File: src/rtl/dist_ascii_tx_pkg.sv
// Shared types, ASCII constants and byte/BCD helpers for the distance-to-ASCII
// transmitter.
package dist_tx_pkg;

    typedef enum logic [1:0] {
        ST_IDLE = 2'd0,
        ST_CONV = 2'd1,
        ST_SEND = 2'd2
    } state_e;

    localparam logic [7:0] ASCII_SPACE = 8'h20;
    localparam logic [7:0] ASCII_C     = 8'h63;
    localparam logic [7:0] ASCII_M     = 8'h6D;
    localparam logic [7:0] ASCII_CR    = 8'h0D;
    localparam logic [7:0] ASCII_LF    = 8'h0A;
    localparam logic [7:0] ASCII_ZERO  = 8'h30;
    localparam logic [7:0] ASCII_O     = 8'h4F;
    localparam logic [7:0] ASCII_R     = 8'h52;

    localparam int REC_LEN = 8;
    localparam int OOR_LEN = 5;
    localparam int SAT_CM  = 999;

    // One double-dabble correction: every BCD nibble >= 5 gets +3 before the shift.
    function automatic logic [11:0] dabble_step(input logic [11:0] bcd);
        logic [11:0] r;
        r = bcd;
        for (int n = 0; n < 3; n++) begin
            if (r[n*4 +: 4] >= 4'd5) r[n*4 +: 4] = r[n*4 +: 4] + 4'd3;
        end
        return r;
    endfunction

    function automatic logic [7:0] rec_byte(input logic [2:0] idx, input logic [11:0] bcd);
        logic [7:0] b;
        // NOTE: default first so every path assigns b; the same habit in always_comb avoids latches.
        b = 8'h00;
        case (idx)
            3'd0: b = (bcd[11:8] == 4'd0) ? ASCII_SPACE : ASCII_ZERO + {4'd0, bcd[11:8]};
            3'd1: b = (bcd[11:4] == 8'd0) ? ASCII_SPACE : ASCII_ZERO + {4'd0, bcd[7:4]};
            3'd2: b = ASCII_ZERO + {4'd0, bcd[3:0]};
            3'd3: b = ASCII_SPACE;
            3'd4: b = ASCII_C;
            3'd5: b = ASCII_M;
            3'd6: b = ASCII_CR;
            3'd7: b = ASCII_LF;
            default: b = 8'h00;
        endcase
        return b;
    endfunction

    function automatic logic [7:0] oor_byte(input logic [2:0] idx);
        logic [7:0] b;
        b = 8'h00;
        case (idx)
            3'd0, 3'd1: b = ASCII_O;
            3'd2:       b = ASCII_R;
            3'd3:       b = ASCII_CR;
            3'd4:       b = ASCII_LF;
            default:    b = 8'h00;
        endcase
        return b;
    endfunction

endpackage

File: src/rtl/dist_ascii_tx_bin2bcd_seq.sv
// Sequential double-dabble: start loads the binary value, DIST_W shift cycles
// later bcd_o holds three BCD digits; done_o marks the cycle of the final shift.
module bin2bcd_seq
    import dist_tx_pkg::*;
#(
    parameter int DIST_W = 10
) (
    input  logic              clk_i,
    input  logic              rst_i,
    input  logic              start_i,
    input  logic [DIST_W-1:0] bin_i,
    output logic [11:0]       bcd_o,
    output logic              done_o
);

    localparam int CNT_W = $clog2(DIST_W + 1);
    localparam logic [CNT_W-1:0] CNT_ONE  = CNT_W'(1);
    localparam logic [CNT_W-1:0] CNT_LOAD = CNT_W'(DIST_W);

    logic [DIST_W-1:0] bin_q;
    logic [11:0]       bcd_q;
    logic [CNT_W-1:0]  cnt_q;

    // NOTE: sequential state uses non-blocking assignments so all registers update together.
    always_ff @(posedge clk_i or posedge rst_i) begin
        if (rst_i) begin
            bin_q <= '0;
            bcd_q <= '0;
            cnt_q <= '0;
        end else if (start_i) begin
            bin_q <= bin_i;
            bcd_q <= '0;
            cnt_q <= CNT_LOAD;
        end else if (cnt_q != '0) begin
            {bcd_q, bin_q} <= {dabble_step(bcd_q), bin_q} << 1;
            cnt_q          <= cnt_q - CNT_ONE;
        end
    end

    assign bcd_o  = bcd_q;
    assign done_o = (cnt_q == CNT_ONE);

endmodule

File: src/rtl/dist_ascii_tx.sv
// Converts one distance sample to the ASCII record "DDD cm\r\n" on a valid/ready
// byte stream. Define DIST_TX_OOR_EN to emit "OOR\r\n" for samples above MAX_CM.
module dist_ascii_tx
    import dist_tx_pkg::*;
#(
    parameter int DIST_W = 10,
    parameter int MAX_CM = 400
) (
    input  logic              hw_clk,
    input  logic              rst,
    input  logic              dist_valid,
    input  logic [DIST_W-1:0] dist_cm,
    output logic [7:0]        tx_data,
    output logic              tx_valid,
    input  logic              tx_ready,
    output logic              busy,
    output logic              sat,
    output logic              dropped
);

`ifdef DIST_TX_OOR_EN
    localparam bit OOR_EN = 1'b1;
`else
    localparam bit OOR_EN = 1'b0;
`endif

    localparam logic [2:0] LAST_REC = 3'(REC_LEN - 1);
    localparam logic [2:0] LAST_OOR = 3'(OOR_LEN - 1);

    state_e            state_q;
    logic [2:0]        idx_q;
    logic              tx_valid_q;
    logic              sat_q;
    logic              dropped_q;
    logic              oor_q;

    logic              over_sat;
    logic              is_oor;
    logic              bcd_start;
    logic              bcd_done;
    logic [11:0]       bcd;
    logic [DIST_W-1:0] sample_d;
    logic [2:0]        last_idx;

    assign over_sat  = 32'(dist_cm) > SAT_CM;
    assign is_oor    = OOR_EN && (32'(dist_cm) > MAX_CM);
    assign sample_d  = over_sat ? DIST_W'(SAT_CM) : dist_cm;
    assign bcd_start = (state_q == ST_IDLE) && dist_valid && !is_oor;
    assign last_idx  = oor_q ? LAST_OOR : LAST_REC;

    bin2bcd_seq #(
        .DIST_W (DIST_W)
    ) u_bcd (
        .clk_i   (hw_clk),
        .rst_i   (rst),
        .start_i (bcd_start),
        .bin_i   (sample_d),
        .bcd_o   (bcd),
        .done_o  (bcd_done)
    );

    always_ff @(posedge hw_clk or posedge rst) begin
        if (rst) begin
            state_q    <= ST_IDLE;
            idx_q      <= '0;
            tx_valid_q <= 1'b0;
            sat_q      <= 1'b0;
            dropped_q  <= 1'b0;
            oor_q      <= 1'b0;
        end else begin
            // The final-accept cycle still counts as busy, so a strobe there is dropped.
            dropped_q <= dist_valid && (state_q != ST_IDLE);
            case (state_q)
                ST_IDLE: begin
                    if (dist_valid) begin
                        idx_q <= '0;
                        oor_q <= is_oor;
                        if (is_oor) begin
                            state_q    <= ST_SEND;
                            tx_valid_q <= 1'b1;
                        end else begin
                            state_q <= ST_CONV;
                            sat_q   <= over_sat;
                        end
                    end
                end
                ST_CONV: begin
                    if (bcd_done) begin
                        state_q    <= ST_SEND;
                        tx_valid_q <= 1'b1;
                    end
                end
                ST_SEND: begin
                    if (tx_ready) begin
                        if (idx_q == last_idx) begin
                            state_q    <= ST_IDLE;
                            tx_valid_q <= 1'b0;
                            idx_q      <= '0;
                        end else begin
                            idx_q <= idx_q + 3'd1;
                        end
                    end
                end
                default: state_q <= ST_IDLE;
            endcase
        end
    end

    // Byte is decoded from registered index and digits only, so it holds during a stall.
    assign tx_data  = !tx_valid_q ? 8'h00 : (oor_q ? oor_byte(idx_q) : rec_byte(idx_q, bcd));
    assign tx_valid = tx_valid_q;
    assign busy     = (state_q != ST_IDLE);
    assign sat      = sat_q;
    assign dropped  = dropped_q;

endmodule

File: config.mk
export PLATFORM = asap7
export DESIGN_NAME = dist_ascii_tx
export DESIGN_NICKNAME = d
export VERILOG_FILES = /design/src/rtl/dist_ascii_tx_pkg.sv /design/src/rtl/dist_ascii_tx_bin2bcd_seq.sv /design/src/rtl/dist_ascii_tx.sv
export SDC_FILE = /design/constraint.sdc
export NUM_CORES = 1
export LEC_CHECK = 0
export ABC_CLOCK_PERIOD_IN_PS = 214
export BUFFER_PORTS_ARGS = -buffer_cell BUFx2_ASAP7_75t_R
export CAP_MARGIN = 20
export CORE_MARGIN = 1.5
export CORE_UTILIZATION = 51
export CORNER = BC
export DETAILED_ROUTE_END_ITERATION = 7
export GPL_TIMING_DRIVEN = 0
export PLACE_DENSITY_LB_ADDON = 0.12
export SLEW_MARGIN = 0
export SYNTH_ARGS = -nofsm -noshare
export SYNTH_HDL_FRONTEND = slang
export SYNTH_HIERARCHICAL = 1
export SYNTH_MINIMUM_KEEP_SIZE = 0
export SYNTH_SLANG_ARGS = --single-unit
export TNS_END_PERCENT = 100
File: constraint.sdc
# times in ps, capacitances in fF
create_clock -name hw_clk -period 214 [get_ports hw_clk]
set_input_delay 32.1 -clock hw_clk [delete_from_list [all_inputs] [get_ports hw_clk]]
set_output_delay 32.1 -clock hw_clk [all_outputs]
set_load 2 [all_outputs]
After elaboration in Yosys (flattened, before gate mapping)
Index checks and enable logic that the tools add are counted.
{ "op_classes": {"muxes": 27, "n_reduce_logical": 15, "order_cmp": 4, "n_eq_ne": 14, "add_sub_neg": 8} }
{ "op_table": {"columns": ["cell", "n"], "rows": [
  ["$pmux W8 S8", 1],
  ["$mux W10", 3],
  ["$mux W12", 2],
  ["$add A6 B4 Y7 const A", 3],
  ["$mux W4", 4],
  ["$mux W7", 2],
  ["$eq A3 B3 Y1 const B", 4],
  ["$ge A4 B3 Y1 const B", 3],
  ["$mux W3", 4],
  ["$gt A10 B10 Y1 const B", 1],
  ["$add A4 B2 Y4 const B", 2],
  ["$logic_not A8 Y1", 1],
  ["$mux W2", 4],
  ["$mux W8", 1],
  ["$ne A2 B2 Y1 const B", 4],
  ["$reduce_and A4 Y1", 2],
  ["$reduce_bool A2 Y1", 4],
  ["$eq A3 B2 Y1 const B", 2],
  ["$pmux W2 S3", 1],
  ["$pmux W3 S2", 1],
  ["$eq A4 B1 Y1 const B", 1],
  ["$logic_not A4 Y1", 1],
  ["$reduce_bool A4 Y1", 1],
  ["$sub A4 B1 Y4 const B", 1],
  ["12 further kinds", 15]
]} }
{ "word_totals": {"input_bits": 14, "register_bits": 34, "word_cells": 76} }

Longest topological paths before layout
Gate-level depths: netlist of run 1.
{ "depth": {"ltp_word": 4, "ltp_mapped": 7} }

By module
Netlist of run 1, hierarchy kept.
{ "modules_own_cells": {"columns": ["mod", "seq_area_each_um2", "cells_per_inst", "n_inst", "area_each_um2"], "rows": [
  ["bin2bcd_seq", 9.856, 156, 1, 21.578],
  ["dist_ascii_tx", 3.033, 90, 1, 11.095]
]} }

Worst setup path after synthesis of run 1
OpenSTA, ideal clock, no wires.
{ "synth_path": {"path_kind": "flip-flop to flip-flop", "from": "register state_q[0]", "to": "register u_bcd.bin_q[1]", "required_ps": 199.2, "synth_period_minus_slack_ps": 169.0, "path_slack_ps": 45.0, "path_stages_with_launch": 8, "arrival_ps": 154.2, "cell_sequence": "DFFASRHQNx1 > BUFx6f > NAND3x1 > INVx1 > INVx1 > BUFx2 > OA211x2 > AO21x1"} }
{ "synth_between": {"elab_chain_cells": 3, "word_cells_on_any_way": 4, "classes_between": "1 x mux; 3 x reduce/logical"} }
{ "synth_rtl": {"columns": ["element", "line", "source"], "rows": [
  ["start, declared", "dist_ascii_tx.sv:30", "state_e state_q;"],
  ["start signal, assigned", "dist_ascii_tx.sv:64", "state_q <= ST_IDLE;"],
  ["start signal, assigned", "dist_ascii_tx.sv:79", "state_q <= ST_SEND;"],
  ["start signal, assigned", "dist_ascii_tx.sv:82", "state_q <= ST_CONV;"],
  ["$logic_not A2 Y1 (*)", "dist_ascii_tx.sv:48", "assign bcd_start = (state_q == ST_IDLE) && dist_valid && !is_oor;"],
  ["$logic_and A1 B1 Y1 (*)", "dist_ascii_tx.sv:48", null],
  ["net bcd_start", "dist_ascii_tx.sv:39", "logic bcd_start;"],
  ["$mux W10 / $reduce_bool A2 Y1 (equally long branches)", null, null],
  ["end signal, assigned", "dist_ascii_tx_bin2bcd_seq.sv:31", "bin_q <= bin_i;"],
  ["end signal, assigned", "dist_ascii_tx_bin2bcd_seq.sv:35", "{bcd_q, bin_q} <= {dabble_step(bcd_q), bin_q} << 1;"],
  ["end, declared", "dist_ascii_tx_bin2bcd_seq.sv:20", "logic [DIST_W-1:0] bin_q;"]
]} }
Mark *: on every way through the listed nets, which the timed path passes. The rest lies on a longest branch.
A chain may end at the register's enable or synchronous reset.

Worst setup path after layout of run 1
{ "layout_path": {"from": "register idx_q[1]", "to": "output port tx_data[2]"} }
{ "layout_between": {"elab_chain_cells": 3, "word_cells_on_any_way": 10, "classes_between": "7 x eq/ne; 2 x mux; 1 x reduce/logical"} }
{ "layout_rtl": {"columns": ["element", "line", "source"], "rows": [
  ["start, declared", "dist_ascii_tx.sv:31", "logic [2:0] idx_q;"],
  ["start signal, assigned", "dist_ascii_tx.sv:100", "idx_q <= idx_q + 3'd1;"],
  ["$eq A3 B3 Y1, or another cell as far along", "dist_ascii_tx_pkg.sv:38", "case (idx)"],
  ["$pmux W8 S8 (*)", "dist_ascii_tx_pkg.sv:38", null],
  ["$mux W8 (*)", "dist_ascii_tx.sv:110", "assign tx_data = !tx_valid_q ? 8'h00 : (oor_q ? oor_byte(idx_q) : rec_byte(idx_q, bcd));"],
  ["end, declared", "dist_ascii_tx.sv:13", "output logic [7:0] tx_data,"]
]} }
Every way passes the cells marked *; elsewhere a longest branch is shown, timed or not. The select of a mux whose other input is x is not followed.

==> results of run 1 <==
==> state kept, by name, summed over array words and instances (netlist names) <==
signal	flops
dropped	1
idx_q	3
sat	1
state_q	2
tx_valid	1
u_bcd/bcd_o	12
u_bcd/bin_q	10
u_bcd/cnt_q	4
==> per-layer routing <==
layer | wire length (um) | vias up | share of wire, % | track usage (%)
M1 | - | 968 | - | -
M2 | 245 | 1372 | 39 | 14.4
M3 | 321 | 116 | 51 | 13.4
M4 | 51 | 19 | 8.0 | 2.23
M5 | 16 | 0 | 2.5 | 1.87
M6 | 0 | 0 | 0 | 0
M7 | 0 | - | 0 | 0
==> metrics by stage <==
stage / util (%) / setup TNS [ps]
global route: 63.7 / -18.0
detailed placement: 59.9 / 0
global placement: 59.9 / 0
floorplan: - / 0
CTS: 63.4 / -0.573
finish: 63.7 / 0
==> logic make-up (layout without fill, tap and decap cells) <==
logic type | count (synthesis) | after routing
flops | 34 | 34
other cells | 3 | 35
compound gates | 76 | 76
simple gates | 79 | 79
buf+inv | 54 | 102
==> cells in the final DEF (no fill, tap or decap), types with 2 or more instances in the layout <==
cell          n
AND2x2       12
AND3x1        8
AND4x1        5
AND4x2        3
AND5x1        2
AO21x1       23
AO32x1        4
AOI211x1      3
AOI21x1       5
BUFx2        30
BUFx3        22
BUFx6f        8
DFFASRHQNx1  34
INVx1        35
INVx2         4
NAND2x1      14
NOR2x1        5
OA211x2      17
OA21x2       12
OA31x2        2
OAI21x1       4
OAI22x1       2
OR2x2         5
OR2x4         6
OR3x1         9
OR3x2         2
OR4x1         3
TIEHIx1      34
==> layout make-up <==
class                      count  area (sq um)  share of cell area (%)
tap                           58          1.69                    4.25
inverter                      40          1.84                    4.61
timing repair buffer          41          3.40                    8.53
buffer                        14          1.75                    4.39
sequential                    34          12.9                    32.4
clock buffer                   7         0.510                    1.28
tie                           35          1.53                    3.84
multi-input combinational    155          16.2                    40.7
==> what timing repair did <==
action,CTS,global route
pin swaps,3,2
cloned,0,0
endpoints found under the setup margin,4,5
setup buffers,16,1
hold buffers,0,0
resized for setup,7,4
==> worst register-to-register path, stage by stage, from the launching register on <==
cell	delay, ps
DFFASRHQNx1	45
BUFx6f	19
NAND3x1	16
INVx1	14
INVx1	20
BUFx2	30
OA211x2	22
AO21x1	12
==> power by group <==
part	internal, uW	switching [uW]	total [uW]
Sequential	356	65.1	421
Combinational	566	462	1030
Clock	43.4	77.0	120
==> how the worst max path moves through the flow <==
| stage | from | slack, ps | to |
|---|---|---|---|
| floorplan | state_q[0] | 45 | u_bcd/bin_q[1] |
| finish | idx_q[1] | 0.2 | tx_data[2] |
| global route | idx_q[2] | -6 | tx_data[1] |
| CTS | idx_q[1] | -0.3 | tx_data[2] |
| detailed placement | u_bcd/bcd_o[6] | 27 | tx_data[4] |
| global placement | u_bcd/bcd_o[6] | 26 | tx_data[4] |
==> impl_metrics.yaml, run 1 <==
sta:
  hold_viol_final: 0
  rsz0062_at_grt: "true"
  clock_skew_ps: 3.37
  fin_hold_ws_ps: 3.11
  setup_viol: 0
  fmax_mhz: 4680
  fin_crit_ps: 214
  post-route-period-util_pct: 99.9
  max_slew.worst_pin.slew_ps: 165
  layout_setup_ws_ps: 0.209
  final_max_slew_viol_count: 0
  slew_headroom_pct: 48.3
worst_setup_path:
  worstPathRequired_ps: 182
  path_cells: "BUFx6f -> BUFx12f -> OA211x2 -> OA211x2 -> BUFx3"
  crit_arrival_ps: 182
  path_class: "register to output pin"
  cpMostUsedCell: "OA211x2"
  cp.depth: 5
  critPathTopFamily: "buffers and inverters"
  cpPeakStageDelay_ps: 46
  ff2ff_setup_slack_ps: 25
  crit_path_end_kind: "output pin"
  worstReg2RegEnd: "u_bcd/bin_q[2]"
  timing.rr.start: "state_q[0]"
  crit_fanout: 8
  cp_num_buf_inv: 3
  r2r_cells: 7
  critPathLaunchType: "register"
  crit_slowest_cell: "DFFASRHQNx1"
grt:
  gr-total-overflow: 0
  track_usage_pct: 6.56
  grt_pass1_wl_um: 1040
  grt_max_degree: 27
  grt_pass1_vias: 2258
placement:
  place_area_sq_um: 37.5
  hpwl_um: 457
  place_congestion: 0.555
  dpl.cell_count: 360
  port_buffers: 24
  dpl_worst_slack_ps: 27.2
power:
  p_leak_uw: 0.0230
  vdd_drop_max_mv: 7.75
  total_power_uw: 1570
  powerDensity_mw_per_mm2: 39400
finish:
  area_delta_synth_final_pct: 21.9
  fin_nets: 340
  drive_above_1_share_pct: 40.5
  fin_area_sq_um: 39.8
  fin_cells: 384
  nFillCells: 333
  n_antenna_cell: 0
yosys:
  synth_flop_cell: "DFFASRHQNx1"
  synth_seq_cells: 34
  synthSimpleGateAreaFrac_pct: 23.0
  synthCells: 246
  synthTopCellsByArea: "DFFASRHQNx1, AO21x1, OA211x2"
  yosys.cell_count.top_type: "INVx1"
  synth_comb_area_leader: "compound AO/OA/AOI/OAI gates"
  async_flop_share_pct: 100
  synth-xor-area-share_pct: 0
  synthAdderAreaFrac_pct: 0
  synth_compound_area_share_pct: 26.3
  syn_avg_cell_area_sq_um: 0.133
  synth_cell_types: 37
  synth-warning-count: 33
  syn_area_sq_um: 32.7
  yosysTopAreaCell: "DFFASRHQNx1"
  seq_area_frac_synth_pct: 39.4
  synth_top_area_share_pct: 39.4
  yosys-top-cells-count: "INVx1, DFFASRHQNx1, AO21x1"
clock_tree:
  clk_pin_slew_ps: 22
  cts_sinks: 34
  cts_buffers: 5
  h-tree-depth: 2
  cts_root_buffer: "BUFx2"
  tritoncts: "built"
  clock_path_buffers: 2
  clkLatencyLatePin_ps: 38
route:
  drtPass1Iterations: 3
  ant_nets: 0
  route.detailed.drc: 0
  vias_per_cell: 6.45
  wire_per_inst_um: 1.65
  drtIter0Drc: 62
  vias: 2475
  routed_wl_um: 634
floorplanning:
  fp.dieH_um: 11.0
  num_io_pins: 26
  fp.dieW_um: 11.0
  start_util_pct: 52.2
  die_area_sq_um: 121
  row_count: 29
  core_area_sq_um: 62.6
flow_run:
  maxCapViolations: 0
min_path:
  hold_path.class: "input port to async pin"
outcome:
  status: "finished clean"
No activity file was read; power rests on OpenSTA's default activity.
==> inputs of run 2 (changes only) <==
--- a/config.mk
+++ b/config.mk
@@ -5,7 +5,7 @@
 export SDC_FILE = /design/constraint.sdc
 export NUM_CORES = 1
 export LEC_CHECK = 0
-export ABC_CLOCK_PERIOD_IN_PS = 214
+export ABC_CLOCK_PERIOD_IN_PS = 230
 export BUFFER_PORTS_ARGS = -buffer_cell BUFx2_ASAP7_75t_R
 export CAP_MARGIN = 20
 export CORE_MARGIN = 1.5
==> constraint.sdc (replaced) <==
# times in ps, capacitances in fF
create_clock -name hw_clk -period 230 [get_ports hw_clk]
set_input_delay 34.5 -clock hw_clk [delete_from_list [all_inputs] [get_ports hw_clk]]
set_output_delay 34.5 -clock hw_clk [all_outputs]
set_load 2 [all_outputs]
==> run 2 against run 1 <==
- via count is 2.1% lower
- largest cell class unchanged
- combinational power is 10% lower
- count of clock-buffer cells in the layout stayed put
- sequential share of layout area is 1.0 points higher
- register-to-register slack better by 17 ps
- flip-flop and latch count stayed put
- critical path depth stayed put
- core utilization is 1.9 points lower
- clock power is 8% lower
==> impl_metrics.yaml, run 2 (synthesis gave the netlist of run 1 again) <==
outcome:
  status: "finished clean"
grt:
  grt_pass1_vias: 2200
  grt_max_degree: 27
  gr-total-overflow: 0
  grt_pass1_wl_um: 1020
  track_usage_pct: 6.45
worst_setup_path:
  critPathLaunchType: "register"
  worstPathRequired_ps: 196
  crit_path_end_kind: "output pin"
  path_class: "register to output pin"
  ff2ff_setup_slack_ps: 43
  r2r_cells: 7
  worstReg2RegEnd: "u_bcd/bin_q[2]"
  timing.rr.start: "state_q[0]"
  crit_fanout: 10
  crit_arrival_ps: 189
sta:
  fin_crit_ps: 224
  slew_headroom_pct: 48.9
  fin_hold_ws_ps: 5.48
  hold_viol_final: 0
  fin_setup_tns_ps: 0
  rsz0062_at_grt: "false"
  setup_viol: 0
  post-route-period-util_pct: 97.3
  fmax_mhz: 4470
  max_slew.worst_pin.slew_ps: 164
  final_max_slew_viol_count: 0
  clock_skew_ps: 3.45
  layout_setup_ws_ps: 6.10
finish:
  n_antenna_cell: 0
  multi_input_comb_area_sq_um: 16.1
  drive_above_1_share_pct: 37.3
  largest_reg_flops: 12
  final_util_pct: 61.7
  layout_commonest_cell: "INVx1"
  most-common-layout-cells: "INVx1, BUFx2, DFFASRHQNx1, TIEHIx1, AO21x1"
  nFillCells: 335
  fin_nets: 330
  seq_area_sq_um: 12.9
  area_delta_synth_final_pct: 18.2
power:
  total_power_uw: 1430
  vdd_drop_max_mv: 6.89
  powerDensity_mw_per_mm2: 37100
  p_leak_uw: 0.0213
clock_tree:
  h-tree-depth: 2
  ctsHoldBuffers: 0
  cts_root_buffer: "BUFx2"
  cts_buffers: 5
  clk_pin_slew_ps: 22
  clock_path_buffers: 2
  cts_sinks: 34
  tritoncts: "built"
  clkLatencyLatePin_ps: 38
placement:
  place_congestion: 0.555
  dpl_worst_slack_ps: 40.8
  hpwl_um: 457
  port_buffers: 24
flow_run:
  maxCapViolations: 0
min_path:
  hold_path.class: "input port to async pin"
route:
  ant_nets: 0
  drtPass1Iterations: 4
  wire_per_inst_um: 1.67
  routed_wl_um: 623
  route.detailed.drc: 0
  vias_per_cell: 6.48
  vias: 2424
  drtIter0Drc: 73
floorplanning:
  die_area_sq_um: 121
  core_area_sq_um: 62.6
  num_io_pins: 26
  fp.dieW_um: 11.0
  fp.dieH_um: 11.0
  start_util_pct: 52.2
  row_count: 29
## run 2: cell count changes in the layout (fill, tap and decap cells not counted), sizes merged
cell	delta
BUF	-10
## run 2: worst max-delay path by stage
stage,start,to,cells after the start
after floorplan,u_bcd/bcd_o[6],tx_data[4],4
after global placement,u_bcd/bcd_o[6],tx_data[4],5
after detailed placement,u_bcd/bcd_o[6],tx_data[4],5
after CTS,u_bcd/bcd_o[8],tx_data[4],5
after global routing,idx_q[2],tx_data[1],5
final,idx_q[2],tx_data[1],5
## run 2: timing repair
action / 4_1_cts / 5_1_grt
endpoints found under the setup margin: 2 / 1
setup buffers: 4 / 3
resized for setup: 0 / 0
## run 2: layout make-up
| class | instances | area share, % |
|---|---|---|
| multi-input cells | 155 | 41.7 |
| repair buffers | 31 | 6.11 |
| inverters | 40 | 4.64 |
| clock buffers | 7 | 1.32 |
| well taps | 58 | 4.38 |
| plain buffers | 14 | 4.53 |
| flip-flops and latches | 34 | 33.4 |
| tie cells | 35 | 3.96 |
## run 2: report_power, final
part           leakage, uW  internal, uW  switching, uW
combinational       0.0172           505            419
clock             0.000304          40.4           70.8
sequential         0.00380           331           65.0
## run 2: through the flow
stage | area, sq um | cells
after detailed placement | 37.5 | 360
after global routing | 38.6 | 374
after CTS | 38.4 | 371
final | 38.6 | 374
after floorplan | 34.1 | 278
after global placement | 37.5 | 360
## run 2: worst max-delay path: stages, from the launching register on
cell and delay (ps):
DFFASRHQNx1 53, BUFx6f 20, NOR2x1 13, OR3x1 24
OA211x2 26, BUFx2 16
## run 2: layer usage
layer  up-vias  global-route usage [%]  routed length [um]
M7           -                       0                   0
M4          19                    2.27                  58
M6           0                       0                   0
M2        1330                    14.3                 232
M1         948                       -                   -
M5           0                    1.87                  18
M3         127                    12.9                 314
==> inputs of run 3 (changes only) <==
--- a/config.mk
+++ b/config.mk
@@ -17,7 +17,5 @@
 export SLEW_MARGIN = 0
 export SYNTH_ARGS = -nofsm -noshare
 export SYNTH_HDL_FRONTEND = slang
-export SYNTH_HIERARCHICAL = 1
-export SYNTH_MINIMUM_KEEP_SIZE = 0
 export SYNTH_SLANG_ARGS = --single-unit
 export TNS_END_PERCENT = 100
==> run 3 against run 2 <==
- critical endpoint is now tx_data[4]
- cell count decreased by 7.0%
- cell area decreased by 4.0%
- register-to-register slack improved by 2 ps
- clock power increased by 43%
- critical path depth increased by 1
- critical path type unchanged
- clock skew increased by 0.24 ps
- count of clock-buffer cells in the layout unchanged
- via count decreased by 5.6%
- combinational power decreased by 8.4%
- total power increased by 0.88%
- global-route usage decreased by 0.068 points
==> impl_metrics.yaml, run 3 <==
clock_tree:
  cts_root_buffer: "BUFx2"
  cts_buffers: 5
  clk_pin_slew_ps: 25
  cts_sinks: 34
  ctsHoldBuffers: 0
  tritoncts: "built"
  h-tree-depth: 2
  clkLatencyLatePin_ps: 38
  clock_path_buffers: 2
route:
  wire_per_inst_um: 1.67
  drtIter0Drc: 54
  vias: 2289
  vias_per_cell: 6.58
  route.detailed.drc: 0
  ant_nets: 0
  drtPass1Iterations: 3
  routed_wl_um: 580
yosys:
  synthSimpleGateAreaFrac_pct: 19.9
  synthTopCellsByArea: "DFFASRHQNx1, AO21x1, OA211x2"
  synthAdderAreaFrac_pct: 0
  synth_top_area_share_pct: 41.8
  yosys.cell_count.top_type: "DFFASRHQNx1"
  synth-xor-area-share_pct: 1.04
  async_flop_share_pct: 100
  synth_seq_cells: 34
  syn_area_sq_um: 30.9
  synth_flop_cell: "DFFASRHQNx1"
  synthCells: 223
  synth_comb_area_leader: "compound AO/OA/AOI/OAI gates"
  seq_area_frac_synth_pct: 41.8
  syn_avg_cell_area_sq_um: 0.138
  synth_cell_types: 34
  yosys-top-cells-count: "DFFASRHQNx1, AO21x1, INVx1"
  synth-warning-count: 1
  yosysTopAreaCell: "DFFASRHQNx1"
  synth_compound_area_share_pct: 28.6
power:
  comb_power_share_pct: 58.6
  pwr-share-seq_pct: 30.4
  switching_share_pct: 38.9
  power_switching_uw: 561
  power.internal_uw: 883
  clkPwrFrac_pct: 11.0
  vdd_drop_max_mv: 6.97
  powerDensity_mw_per_mm2: 39000
  p_leak_uw: 0.0187
finish:
  most-common-layout-cells: "BUFx2, DFFASRHQNx1, TIEHIx1"
  fin_area_sq_um: 37.1
  area_delta_synth_final_pct: 20.2
  n_antenna_cell: 0
  final_util_pct: 63.5
  layout_commonest_cell: "BUFx2"
  drive_above_1_share_pct: 36.3
  largest_reg_flops: 12
  fin_nets: 305
worst_setup_path:
  cp_num_buf_inv: 3
  cpPeakStageDelay_ps: 46
  crit_arrival_ps: 191
  critPathLaunchType: "register"
  crit_path_end_kind: "output pin"
  path_cells: "BUFx6f -> INVx2 -> OA211x2 -> OR3x1 -> AND3x1 -> BUFx2"
  ff2ff_setup_slack_ps: 44
  critPathTopFamily: "flip-flops"
  path_class: "register to output pin"
  crit_slowest_cell: "DFFASRHQNx1"
  r2r_cells: 5
  worstPathRequired_ps: 196
  worstReg2RegEnd: "u_bcd.bin_q[3]"
  timing.rr.start: "u_bcd.cnt_q[0]"
  crit_fanout: 9
grt:
  grt_max_degree: 35
  grt_pass1_vias: 2058
  gr-total-overflow: 0
  globalRoutem4Util_pct: 2.37
  use_m2_pct: 14.1
  use_m3_pct: 13.0
  grt.busiest_layer: "M2"
  grt_pass1_wl_um: 943
  track_usage_pct: 6.38
sta:
  final_max_slew_viol_count: 0
  max_slew.worst_pin.slew_ps: 224
  setup_viol: 0
  fin_crit_ps: 225
  hold_viol_final: 0
  rsz0062_at_grt: "false"
  slew_headroom_pct: 29.9
  fmax_mhz: 4440
  clock_skew_ps: 3.70
  post-route-period-util_pct: 97.9
floorplanning:
  start_util_pct: 52.8
  die_area_sq_um: 116
  fp.dieW_um: 10.8
  core_area_sq_um: 58.4
  row_count: 28
  fp.dieH_um: 10.8
  num_io_pins: 26
placement:
  hpwl_um: 422
  port_buffers: 24
  place_congestion: 0.519
  place_area_sq_um: 35.7
min_path:
  worstHoldEndpoint: "u_bcd.bin_q[0]"
  hold_path.class: "input port to register"
  worstHoldStart: "dist_cm[0]"
  min_path_cells: 2
flow_run:
  maxCapViolations: 0
outcome:
  status: "finished clean"
==> run 3: cell types whose count changed after synthesis, moves of 5 or more <==
cell    before  now
INVx1       37   26
AO21x1      23   31
BUFx6f       7    1
OR2x4        6    0
BUFx2        4    9
==> run 3: layout make-up <==
class	instances	area, sq um
clock buffer	7	0.773
sequential	34	12.9
inverter	26	1.17
timing repair buffer	28	2.10
multi-input combinational	146	15.4
fill	327	21.3
tie	35	1.53
tap	56	1.63
clock inverter	1	0.0875
buffer	15	1.55
==> run 3: cells by family after synthesis <==
logic type | Yosys count
AO/OA/AOI/OAI | 80
AND/OR/NAND/NOR | 64
other | 2
flip-flops | 34
XOR/XNOR | 2
buffers and inverters | 41
==> run 3: worst register-to-register path, stage by stage, from the launching register on <==
cell,delay [ps]
DFFASRHQNx1,59
AND2x2,29
NAND3x2,23
BUFx3,27
AO21x1,18
AO22x1,16
==> run 3: worst max path at each step <==
stage            endpoint  depth (start not counted)  slack, ps           start
6_report       tx_data[4]                          6          5        idx_q[0]
3_3_place_gp   tx_data[4]                          6         37        idx_q[0]
2_1_floorplan  tx_data[4]                          5         57        idx_q[0]
3_5_place_dp   tx_data[4]                          6         36        idx_q[0]
4_1_cts        tx_data[4]                          5       -0.7  u_bcd.bcd_o[4]
5_1_grt        tx_data[4]                          6        0.1        idx_q[0]
==> run 3: per-layer routing <==
layer	wire, um	up-vias	share of wire [%]
M7	0	-	0
M1	-	868	-
M4	63	11	11
M5	16	0	2.8
M6	0	0	0
M2	215	1263	37
M3	285	147	49
==> run 3: power by group through the flow <==
| stage | combinational [uW] | clock, uW | sequential [uW] |
|---|---|---|---|
| 2_1_floorplan | 707 | 0 | 434 |
| 3_3_place_gp | 813 | 0 | 446 |
| 3_5_place_dp | 818 | 0 | 448 |
| 4_1_cts | 823 | 161 | 440 |
| 5_1_grt | 885 | 169 | 446 |
| 6_report | 846 | 159 | 439 |
==> run 3: stage by stage <==
stage	cells	hold slack [ps]	power [uW]	TNS, ps	setup WS [ps]
final	348	8.22	1440	0	4.90
after global routing	348	5.07	1500	0	0.134
after CTS	344	7.15	1430	-0.704	-0.704
after detailed placement	336	47.6	1270	0	35.8
after global placement	336	46.5	1260	0	36.7
after floorplan	256	36.8	1140	0	57.4
==> run 3: repair_timing <==
item	4_1_cts	5_1_grt
setup buffers	0	4
resized for setup	3	4
setup endpoints to repair	2	4
pin swaps	1	1
